[config.mk]
export PLATFORM = asap7
export DESIGN_NAME = player_damage_control
export DESIGN_NICKNAME = d
export VERILOG_FILES = /design/src/rtl/player_damage_control.sv
export SDC_FILE = /design/constraint.sdc
export NUM_CORES = 1
export LEC_CHECK = 0
export CAP_MARGIN = 5
export CORE_MARGIN = 2.5
export CORE_UTILIZATION = 39
export CORNER = TC
export CTS_CLUSTER_SIZE = 40
export DETAILED_ROUTE_END_ITERATION = 8
export DONT_BUFFER_PORTS = 1
export PLACE_DENSITY = 0.56
export SLEW_MARGIN = 0
export SYNTH_ARGS = -nofsm -noshare
export SYNTH_HDL_FRONTEND = slang
export SYNTH_SLANG_ARGS = --single-unit
[constraint.sdc]
# times in ps, capacitances in fF
create_clock -name clk -period 487 [get_ports clk]
set_clock_uncertainty 20 [all_clocks]
set_input_delay 97.4 -clock clk [delete_from_list [all_inputs] [get_ports clk]]
set_output_delay 97.4 -clock clk [all_outputs]
set_load 5 [all_outputs]
[src/rtl/player_damage_control.sv]
// player_damage_control
//   Converts the registered per-cycle trigger-collision flag into player HP
//   loss. After each hit it opens an invincibility window (i-frames) during
//   which the sprite blinks. When HP reaches zero it latches game over.
//
// Ports
//   clk               system clock
//   clk_reset         synchronous active-low reset
//   is_trigger_player player overlaps a damaging object this cycle
//   game_restart      one-cycle pulse: restore full HP, leave DEAD
//   player_hp         current HP, 0..MAX_HP
//   hp_changed        one-cycle pulse on every HP change
//   invincible        high while i-frames are active
//   player_visible    sprite enable, blinks during i-frames
//   game_over         high while dead
module player_damage_control #(
  parameter int MAX_HP       = 92,
  parameter int DAMAGE       = 1,
  parameter int TICK_DIV     = 1_000_000,
  parameter int IFRAME_TICKS = 100
) (
  input  logic       clk,
  input  logic       clk_reset,
  input  logic       is_trigger_player,
  input  logic       game_restart,
  output logic [6:0] player_hp,
  output logic       hp_changed,
  output logic       invincible,
  output logic       player_visible,
  output logic       game_over
);

  localparam int TW = (TICK_DIV > 1) ? $clog2(TICK_DIV) : 1;
  localparam int IW = $clog2(IFRAME_TICKS + 1);

  localparam logic [6:0]    HP_FULL  = 7'(MAX_HP);
  localparam logic [6:0]    HP_DMG   = 7'(DAMAGE);
  localparam logic [TW-1:0] TICK_END = TW'(TICK_DIV - 1);
  localparam logic [IW-1:0] IF_LOAD  = IW'(IFRAME_TICKS);

  generate
    if (MAX_HP < 1 || MAX_HP > 127)   begin : g_bad_hp  $error("MAX_HP out of range");  end
    if (DAMAGE < 1 || DAMAGE > 127)   begin : g_bad_dmg $error("DAMAGE out of range");  end
    if (IFRAME_TICKS < 1)             begin : g_bad_if  $error("IFRAME_TICKS < 1");     end
    if (TICK_DIV < 1)                 begin : g_bad_td  $error("TICK_DIV < 1");         end
  endgenerate

  typedef enum logic [1:0] {IDLE, COOLDOWN, DEAD} state_t;

  state_t        state,      state_nxt;
  logic [6:0]    hp,         hp_nxt;
  logic          chg,        chg_nxt;
  logic          vis,        vis_nxt;
  logic [TW-1:0] tick_cnt,   tick_nxt;
  logic [IW-1:0] iframe_cnt, iframe_nxt;

  always_ff @(posedge clk) begin
    if (!clk_reset) begin
      state      <= IDLE;
      hp         <= HP_FULL;
      chg        <= 1'b0;
      vis        <= 1'b1;
      tick_cnt   <= '0;
      iframe_cnt <= '0;
    end else begin
      state      <= state_nxt;
      hp         <= hp_nxt;
      chg        <= chg_nxt;
      vis        <= vis_nxt;
      tick_cnt   <= tick_nxt;
      iframe_cnt <= iframe_nxt;
    end
  end

  always_comb begin
    state_nxt  = state;
    hp_nxt     = hp;
    chg_nxt    = 1'b0;
    vis_nxt    = vis;
    tick_nxt   = tick_cnt;
    iframe_nxt = iframe_cnt;

    if (game_restart) begin
      // restart wins over a same-cycle trigger; that trigger is dropped
      state_nxt  = IDLE;
      hp_nxt     = HP_FULL;
      chg_nxt    = 1'b1;
      vis_nxt    = 1'b1;
      tick_nxt   = '0;
      iframe_nxt = '0;
    end else begin
      case (state)
        IDLE: begin
          if (is_trigger_player) begin
            chg_nxt = 1'b1;
            // compare before subtract so HP saturates at 0 instead of wrapping
            if (hp > HP_DMG) begin
              hp_nxt     = hp - HP_DMG;
              state_nxt  = COOLDOWN;
              iframe_nxt = IF_LOAD;
              tick_nxt   = '0;
              vis_nxt    = 1'b0;
            end else begin
              hp_nxt    = '0;
              state_nxt = DEAD;
              vis_nxt   = 1'b1;
            end
          end
        end
        COOLDOWN: begin
          // triggers ignored; window length is exactly IFRAME_TICKS*TICK_DIV
          if (tick_cnt == TICK_END) begin
            tick_nxt   = '0;
            iframe_nxt = iframe_cnt - IW'(1);
            vis_nxt    = ~vis;
            if (iframe_cnt == IW'(1)) begin
              state_nxt = IDLE;
              vis_nxt   = 1'b1;
            end
          end else begin
            tick_nxt = tick_cnt + TW'(1);
          end
        end
        DEAD: begin
          vis_nxt = 1'b1;
        end
        default: begin
          state_nxt = IDLE;
        end
      endcase
    end
  end

  assign player_hp      = hp;
  assign hp_changed     = chg;
  assign player_visible = vis;
  assign invincible     = (state == COOLDOWN);
  assign game_over      = (state == DEAD);

endmodule

==> metrics.txt, run 1 <==
status finished, final reports clean; clk root buf BUFx2; worst hold stages 1; commonest non-fill, non-tap cell in the layout DFFHQNx1; CTS Hold Bufs 0; Yosys top cell area share 39.1%; CTS Buf Count 5; unique cell type count in the Yosys netlist 31; reg-to-reg startpoint tick_cnt[8]; max_cap viols 0; Syn Nets 222; Synth Area per Inst 0.130 um2; post-synthesis sequential area ratio 39.1%; Post-CTS Resized 0; crit-path max FO 10; Die Span Y 13.5 um; fin crit share 79.3%; H-tree Lvls 2; Critical R2R Capture tick_cnt[16]; hold path endpoint hp_changed; Vias 1843; DR pass1 iterations 3; CTS clk-pin slew, worst paths 34 ps; nets 223; die area 183 um2; M3 wire length 231 um; synthesized area 28.3 um2; startpoint types flip-flop; critical path class reg -> out; Worst setup EP type output port; fmax 2.59 GHz; wire per inst 1.83 um; final core utilization 43.7%; unrepaired setup endpoints after global routing no; CP arrival 269 ps; Syn Inst Count 218; routability cong. 0.531; Port Buffer Count 0; Post-CTS Setup Inserts 0; row cnt 30; antenna fix cells 0; Skew-Pair Late Insertion Delay 53 ps; First DRT Iteration DRCs 19; PD cells 5240 nW/um2; clk buf depth 2; Setup violations, final 0; core box area 68.7 um2; initial cell density of the core 41.3%; wire length on M2 226 um; most frequent cells in the layout DFFHQNx1, INVx1, AND3x1; hold path startpoint clk_reset; FF-to-FF path depth 6; Synth area leaders DFFHQNx1, AND3x1, OA21x2; Final Hold Viols 0; cell taking the most area after synthesis DFFHQNx1; DR DRC count 0; fill cell count 382; number of nets still failing antenna checks after routing 0; Worst Path Required 370 ps; M4 routed WL 28 um; CTS tree done; Fin Setup TNS 0 ps; largest net degree at the start of global routing 19; worst rel slew slack 68.1%; drt via density 6.63; Worst VDD drop 0.000990 V; TritonCTS sink count 38; share of cells above drive strength 1 26.6%; Worst Hold Class in -> reg; Area growth syn-to-layout 5.82%; gr ovfl total 0; GRT Overall Usage 3.50%; Warnings, synthesis 1; DP HPWL 371 um; vias in the first global route 1682; final wirelength 508 um; Seq cells post-synth 38; Die W 13.5 um; Ports 15; Min Clock Period, post-route 386 ps; R2R Setup Slk 127 ps; Pleak 25.4 nW; count of final max-slew check failures 0; first-pass GRT wire length 824 um; Slew @ Worst Pin 102 ps
state kept, by name, indices dropped and copies added, names as in the netlist:
signal,flops
player_hp,7
hp_changed,1
iframe_cnt,7
tick_cnt,20
player_visible,1
state,2
cells in the mapped netlist:
cell	n
DFFHQNx1	38
INVx1	23
AND3x1	19
AND2x2	14
OA21x2	14
AO21x1	13
NAND2x1	13
OR3x1	10
NOR2x1	9
AND4x1	7
OA211x2	7
OAI21x1	5
OR5x1	5
XOR2x2	5
BUFx2	4
OR2x2	4
XNOR2x2	4
AND5x1	3
AOI21x1	3
OR4x1	3
XNOR2x1	3
AND2x4	2
BUFx6f	2
AO221x1	1
AO22x1	1
AO32x1	1
AOI221x1	1
BUFx3	1
NAND3x1	1
OAI22x1	1
OR3x2	1
routing by layer:
layer  global-route usage, %  up-vias  part of all wire [%]
M7                         0        -                     0
M6                         0        0                     0
M5                      1.25        0                   4.1
M4                      1.40       21                   5.5
M3                      6.18       68                    45
M2                      8.27     1000                    44
M1                         -      754                     -
layout make-up:
class / count / area, um2 / area share [%]
sequential: 38 / 11.1 / 37.0
multi-input combinational: 150 / 15.6 / 51.9
clock buffer: 6 / 0.481 / 1.61
timing repair buffer: 1 / 0.0875 / 0.292
tap: 60 / 1.75 / 5.84
inverter: 23 / 1.01 / 3.36
logic make-up after synthesis:
| kind of cell | synth area share [%] |
|---|---|
| simple gates | 30.2 |
| xor+xnor | 6.95 |
| compound gates | 17.9 |
| buf+inv | 5.92 |
| flops | 39.1 |
worst max-delay path by stage:
stage / start / depth (start not counted) / endpoint
after CTS: state[0] / 3 / invincible
after floorplan: is_trigger_player / 7 / tick_cnt[13]
after global routing: state[0] / 3 / invincible
final: state[0] / 3 / invincible
after detailed placement: is_trigger_player / 6 / tick_cnt[13]
after global placement: is_trigger_player / 6 / tick_cnt[13]
per-stage QoR:
step	worst slack [ps]	instances	power, W	hold WS, ps	instance area (um2)
6_report	101	278	0.000157	17.5	30.0
5_1_grt	84.5	278	0.000162	13.1	30.0
4_1_cts	99.5	278	0.000158	16.2	30.0
3_5_place_dp	130	272	0.000118	36.7	29.5
3_3_place_gp	131	272	0.000118	36.0	29.5
2_1_floorplan	147	218	0.000117	33.1	28.3
critical path, cell delays in order (launching register included):
cell      delay (ps)
DFFHQNx1          83
INVx1             30
NAND2x1           51
INVx1             49
power by group:
| group | internal, W | switching, W | total [W] |
|---|---|---|---|
| clock network | 0.0000143 | 0.0000286 | 0.0000429 |
| registers | 0.0000935 | 0.00000188 | 0.0000954 |
| logic | 0.00000898 | 0.00000969 | 0.0000187 |
| total | 0.000117 | 0.0000402 | 0.000157 |
(Power assumes the default switching activity.)
==> run 2, diff against run 1 <==
- ABC_AREA: not set -> 1
- PLACE_DENSITY: 0.56 -> 0.58
- clock period: 487 -> 330 ps (I/O delays scaled with it)
==> run 2 against run 1 <==
Critical path depth unchanged. Core utilization increased by 0.18 points. Final cell count is 35% higher. Synthesized cell count up 34%. Flip-flop and latch count did not move. Design area is 25% higher.
==> metrics.txt, run 2 <==
status finished, final reports clean (unchanged); CTS tree done (unchanged); Vias 2185 (was 1843); CP Buf/Inv Count 2 (unchanged); number of nets still failing antenna checks after routing 0 (unchanged); Area growth syn-to-layout 9.38% (was 5.82%); Port Buffer Count 0 (unchanged); Ports 15 (unchanged); worst rel slew slack 76.9% (was 68.1%); crit-path max FO 6 (was 10); Worst Hold Class in -> reg (unchanged); initial cell density of the core 40.1% (was 41.3%); unrepaired setup endpoints after global routing yes (was no); Setup violations, final 0 (unchanged); nets 309 (was 223); fraction of synthesized cell area in xor and xnor cells 3.31% (was 6.95%); crit path cell chain INVx1 -> NOR2x2 -> BUFx3 (was INVx1 -> NAND2x1 -> INVx1); Slew @ Worst Pin 73.9 ps (was 102 ps); unique cell type count in the Yosys netlist 24 (was 31); Die W 14.4 um (was 13.5 um); Biggest register tick_cnt (unchanged); Synth Area per Inst 0.118 um2 (was 0.130 um2); ys async rst share 0% (unchanged); Pleak 30.8 nW (was 25.4 nW); vias in the first global route 2057 (was 1682); max_cap viols 0 (unchanged); Worst VDD drop 0.00179 V (was 0.000990 V); Largest register FFs 20 (unchanged); synth cell count leaders INVx1, NAND2x1, DFFHQNx1, NOR2x1, AOI21x1 (was DFFHQNx1, INVx1, AND3x1, AND2x2, OA21x2); core box area 85.8 um2 (was 68.7 um2); adder-cell share of the synthesized area 0% (unchanged); worst hold stages 2 (was 1); Final Hold Viols 0 (unchanged); most numerous cell in the Yosys netlist INVx1 (was DFFHQNx1); CP Depth 3 (unchanged); PD cells 6820 nW/um2 (was 5240 nW/um2); DP HPWL 428 um (was 371 um); Max stage delay on crit path 74 ps (was 83 ps); Syn Inst Count 292 (was 218); Worst Path Required 244 ps (was 370 ps); critical path class reg -> out (unchanged); wire per inst 1.47 um (was 1.83 um); row cnt 34 (was 30); reg-to-reg startpoint state[1] (was tick_cnt[8]); DR DRC count 0 (unchanged); antenna fix cells 0 (unchanged); Synth area leaders DFFHQNx1, NAND2x1, NOR2x1 (was DFFHQNx1, AND3x1, OA21x2); Worst setup EP type output port (unchanged); total power 0.000256 W (was 0.000157 W); Syn Nets 296 (was 222); FF-to-FF path depth 8 (was 6); Yosys top cell area share 32.2% (was 39.1%); GRT Overall Usage 3.25% (was 3.50%); R2R Setup Slk 13 ps (was 127 ps); First DRT Iteration DRCs 29 (was 19); final core utilization 43.8% (was 43.7%); die area 207 um2 (was 183 um2); crit path max-delay cell type DFFHQNx1 (unchanged); post-synthesis compound-gate area fraction 18.5% (was 17.9%); clk root buf BUFx2 (unchanged); simple-gate share of the synthesized area 38.1% (was 30.2%); Min Clock Period, post-route 321 ps; Die Span Y 14.4 um (was 13.5 um); Worst setup startpoint state[1] (was state[0]); drt via density 5.84 (was 6.63); final wirelength 550 um (was 508 um); Critical R2R Capture iframe_cnt[6] (was tick_cnt[16]); CTS clk-pin slew, worst paths 35 ps (was 34 ps); largest family of logic cells by synthesized area simple AND/OR/NAND/NOR gates (unchanged); commonest non-fill, non-tap cell in the layout INVx1 (was DFFHQNx1); most frequent cells in the layout INVx1, NAND2x1, DFFHQNx1 (was DFFHQNx1, INVx1, AND3x1); Worst Slack Setup Final 8.55 ps (was 101 ps); gr ovfl total 0 (unchanged); DR pass1 iterations 2 (was 3); Warnings, synthesis 1 (unchanged); routability cong. 0.504 (was 0.531); synthesized area 34.4 um2 (was 28.3 um2); first-pass GRT wire length 912 um (was 824 um); count of final max-slew check failures 0 (unchanged); hold path startpoint game_restart (was clk_reset); main flop type after synthesis DFFHQNx1 (unchanged); Fin Setup TNS 0 ps (unchanged); fin crit share 97.4%; startpoint types flip-flop (unchanged); delay-heaviest family, CP buffers and inverters (was flip-flops); DP Worst Slack 6.05 ps (was 130 ps); Skew-Pair Late Insertion Delay 53 ps (about the same); H-tree Lvls 2 (unchanged); TritonCTS sink count 38 (unchanged); fmax 3.11 GHz; hold path endpoint hp_changed (unchanged); share of cells above drive strength 1 19.3% (was 26.6%); post-synthesis sequential area ratio 32.2% (was 39.1%); cell taking the most area after synthesis DFFHQNx1 (unchanged); largest net degree at the start of global routing 14 (was 19); CP arrival 235 ps (was 269 ps); clk buf depth 2 (unchanged); CTS Buf Count 5 (unchanged); Seq cells post-synth 38 (unchanged)
[run 2: kinds of logic after synthesis]
logic type,Yosys count
simple gates,138
flops,38
xor+xnor,7
compound gates,58
buf+inv,51
[run 2: worst max path at each step]
stage / end / slack (ps)
6_report: invincible / 9
5_1_grt: invincible / -2
4_1_cts: tick_cnt[11] / 1
3_5_place_dp: tick_cnt[11] / 6
3_3_place_gp: tick_cnt[11] / 13
2_1_floorplan: tick_cnt[8] / 35
[run 2: where the power goes]
group / leakage, nW / total, W / switching [W] / internal (W)
clock: 0.853 / 0.0000809 / 0.0000444 / 0.0000365
sequential: 8.33 / 0.000140 / 0.00000200 / 0.000138
combinational: 21.6 / 0.0000356 / 0.0000226 / 0.0000130
total: 30.8 / 0.000256 / 0.0000690 / 0.000187
[run 2: what timing repair did]
action,CTS,global route
hold buffers,2,0
hold endpoints to repair,1,0
setup buffers,0,3
resized for setup,0,3
endpoints found under the setup margin,0,21
[run 2: area by class of cell]
| type | count | area (um2) |
|---|---|---|
| Tap cell | 68 | 1.98 |
| Inverter | 46 | 2.01 |
| Multi-Input combinational cell | 203 | 20.7 |
| Clock buffer | 8 | 0.758 |
| Timing Repair Buffer | 11 | 1.02 |
| Fill cell | 445 | 48.2 |
| Sequential cell | 38 | 11.1 |
[run 2: routing by layer]
layer / global-route usage [%] / vias up / routed length, um
M4: 1.05 / 18 / 22
M7: 0 / - / 0
M6: 0 / 0 / 0
M3: 6.12 / 54 / 256
M5: 0.823 / 0 / 14
M1: - / 961 / -
M2: 7.77 / 1152 / 256
[run 2: stage by stage]
stage	hold WS, ps	instances	area (um2)
final	10.1	374	37.6
after global routing	4.32	374	37.6
after CTS	7.42	371	37.1
after floorplan	39.7	292	34.4
after global placement	42.7	361	36.2
after detailed placement	42.8	361	36.2
==> run 3, diff against run 2 <==
- MAX_ROUTING_LAYER: not set -> M5
- SETUP_SLACK_MARGIN: not set -> 20.0
==> run 3 against run 2 <==
Combinational power grew 9.8%. Via count grew 5.1%. Die area is the same. First-iteration DRC count shrank 38%. Global-route usage grew 1.0 points. Critical path type unchanged. Sequential power is essentially flat. Design area grew 4.1%. Clock-buffer cell count is the same. Critical path depth is the same.
==> metrics.txt, run 3 (synthesized netlist as in run 2, its figures left out) <==
status finished, final reports clean (unchanged); gr ovfl total 0 (unchanged); wire per inst 1.48 um (was 1.47 um); first-pass GRT wire length 937 um (was 912 um); count of final max-slew check failures 0 (unchanged); CTS tree done (unchanged); commonest non-fill, non-tap cell in the layout INVx1 (unchanged); Port Buffer Count 0 (unchanged); CTS Buf Count 5 (unchanged); fmax 3.34 GHz (was 3.11 GHz); Worst Hold Class in -> reg (unchanged); FF-to-FF path depth 9 (was 8); wire length on M2 264 um (was 256 um); initial cell density of the core 40.1% (unchanged); Worst Slack Setup Final 30.8 ps (was 8.55 ps); dpl cells 361 (unchanged); Worst Path Required 244 ps (about the same); crit path cell chain BUFx3 -> INVx1 -> NOR2x1 (was INVx1 -> NOR2x2 -> BUFx3); M4 routed WL 26 um (was 22 um); CTS clk-pin slew, worst paths 37 ps (was 35 ps); routability cong. 0.549 (was 0.504); clk root buf BUFx2 (unchanged); Skew-Pair Late Insertion Delay 54 ps (was 53 ps); number of nets still failing antenna checks after routing 0 (unchanged); clk buf depth 2 (unchanged); GRT Overall Usage 4.30% (was 3.25%); Biggest register tick_cnt (unchanged); drt via density 5.92 (was 5.84); total power 0.000260 W (was 0.000256 W); die area 207 um2 (unchanged); Min Clock Period, post-route 299 ps (was 321 ps); Vias 2296 (was 2185); Setup violations, final 0 (unchanged); Fin Setup TNS 0 ps (unchanged); antenna fix cells 0 (unchanged); Finished Layout Cells 388 (was 374); PD cells 6650 nW/um2 (was 6820 nW/um2); Worst setup EP type output port (unchanged); fin crit share 90.7% (was 97.4%); Pleak 33.6 nW (was 30.8 nW); largest net degree at the start of global routing 14 (unchanged); Slew @ Worst Pin 87.7 ps (was 73.9 ps); Int Pwr 0.000189 W (was 0.000187 W); fill cell count 440 (was 445); Worst VDD drop 0.00189 V (was 0.00179 V); crit-path max FO 5 (was 6); Ports 15 (unchanged); H-tree Lvls 2 (unchanged); vias in the first global route 2104 (was 2057); power share of the sequential group 53.6% (was 54.5%); worst rel slew slack 72.6% (was 76.9%); nets 323 (was 309); DP HPWL 424 um (was 428 um); crit path max-delay cell type DFFHQNx1 (unchanged); unrepaired setup endpoints after global routing no (was yes); Largest register FFs 20 (unchanged); Clk network pwr share 31.4% (was 31.6%); critical path class reg -> out (unchanged); Die W 14.4 um (unchanged); share of cells above drive strength 1 24.4% (was 19.3%); switching share of total power 27.3% (was 26.9%); max_cap viols 0 (unchanged); worst hold stages 2 (unchanged); CP arrival 213 ps (was 235 ps); Post-DP Area 36.2 um2 (unchanged); First DRT Iteration DRCs 18 (was 29); final instance area 39.1 um2 (was 37.6 um2); most frequent cells in the layout INVx1, NAND2x1, DFFHQNx1 (unchanged); Max stage delay on crit path 68 ps (was 74 ps); Reg area 11.1 um2 (unchanged); final wirelength 576 um (was 550 um); core box area 85.8 um2 (unchanged); startpoint types flip-flop (unchanged); row cnt 34 (unchanged); area of the multi-input gates 21.1 um2 (was 20.7 um2); Area growth syn-to-layout 13.9% (was 9.38%); Final Hold Viols 0 (unchanged); R2R Setup Slk 32 ps (was 13 ps); DR DRC count 0 (unchanged); Die Span Y 14.4 um (unchanged); M3 wire length 268 um (was 256 um); DR pass1 iterations 2 (unchanged); TritonCTS sink count 38 (unchanged); Psw 0.0000710 W (was 0.0000690 W); Comb power frac 15.0% (was 13.9%); DP Worst Slack 6.52 ps (was 6.05 ps)
==> run 3: cell count changes in the layout (fill, tap and decap cells not counted), moves of 2 or more <==
cell    before  now
INVx2        0    2
BUFx3        7   19
INVx1       46   44
NOR2x1      32   30
NOR2x2       3    6
==> run 3: timing repair <==
| action | 4_1_cts | 5_1_grt |
|---|---|---|
| pin swaps | 0 | 3 |
| endpoints found under the hold margin | 1 | 0 |
| hold buffers | 2 | 0 |
| endpoints found under the setup margin | 23 | 24 |
| setup buffers | 3 | 13 |
| resized for setup | 3 | 9 |
| gates cloned | 0 | 1 |
==> run 3: cell type report <==
class,instances,share of cell area [%]
clock buffers,8,1.94
inverters,46,5.22
multi-input cells,204,53.8
flip-flops and latches,38,28.3
well taps,68,5.07
repair buffers,24,5.66
==> run 3: power by group through the flow <==
stage / sequential [W] / combinational, W / clock (W)
5_1_grt: 0.000140 / 0.0000414 / 0.0000871
3_3_place_gp: 0.000146 / 0.0000335 / 0
6_report: 0.000140 / 0.0000391 / 0.0000816
3_5_place_dp: 0.000146 / 0.0000336 / 0
4_1_cts: 0.000140 / 0.0000358 / 0.0000835
2_1_floorplan: 0.000146 / 0.0000315 / 0
==> run 3: path summary, 6_finish.rpt <==
kind	start	endpoint
max	state[0]	game_over
min	game_restart	hp_changed
max reg2reg	state[1]	tick_cnt[9]
min reg2reg	tick_cnt[11]	tick_cnt[11]
==> run 3: routing by layer <==
layer,share of wire [%],up-vias,global-route usage (%)
M3,47,55,6.28
M2,46,1233,7.79
M1,-,990,-
M7,0,-,-
M4,4.5,18,1.07
M6,0,0,-
M5,2.8,0,0.861
==> run 3: through the flow <==
| stage | util [%] | hold WS, ps |
|---|---|---|
| floorplan | - | 39.7 |
| global placement | 42.2 | 42.8 |
| detailed placement | 42.2 | 42.7 |
| CTS | 43.8 | 7.26 |
| global route | 45.6 | 4.57 |
| finish | 45.6 | 8.22 |
==> run 3: critical path: cells and delay by family, from the launching register on <==
family	cells	cell delay (ps)
flip-flops	1	68
buffers and inverters	2	52
AND/OR/NAND/NOR	1	37
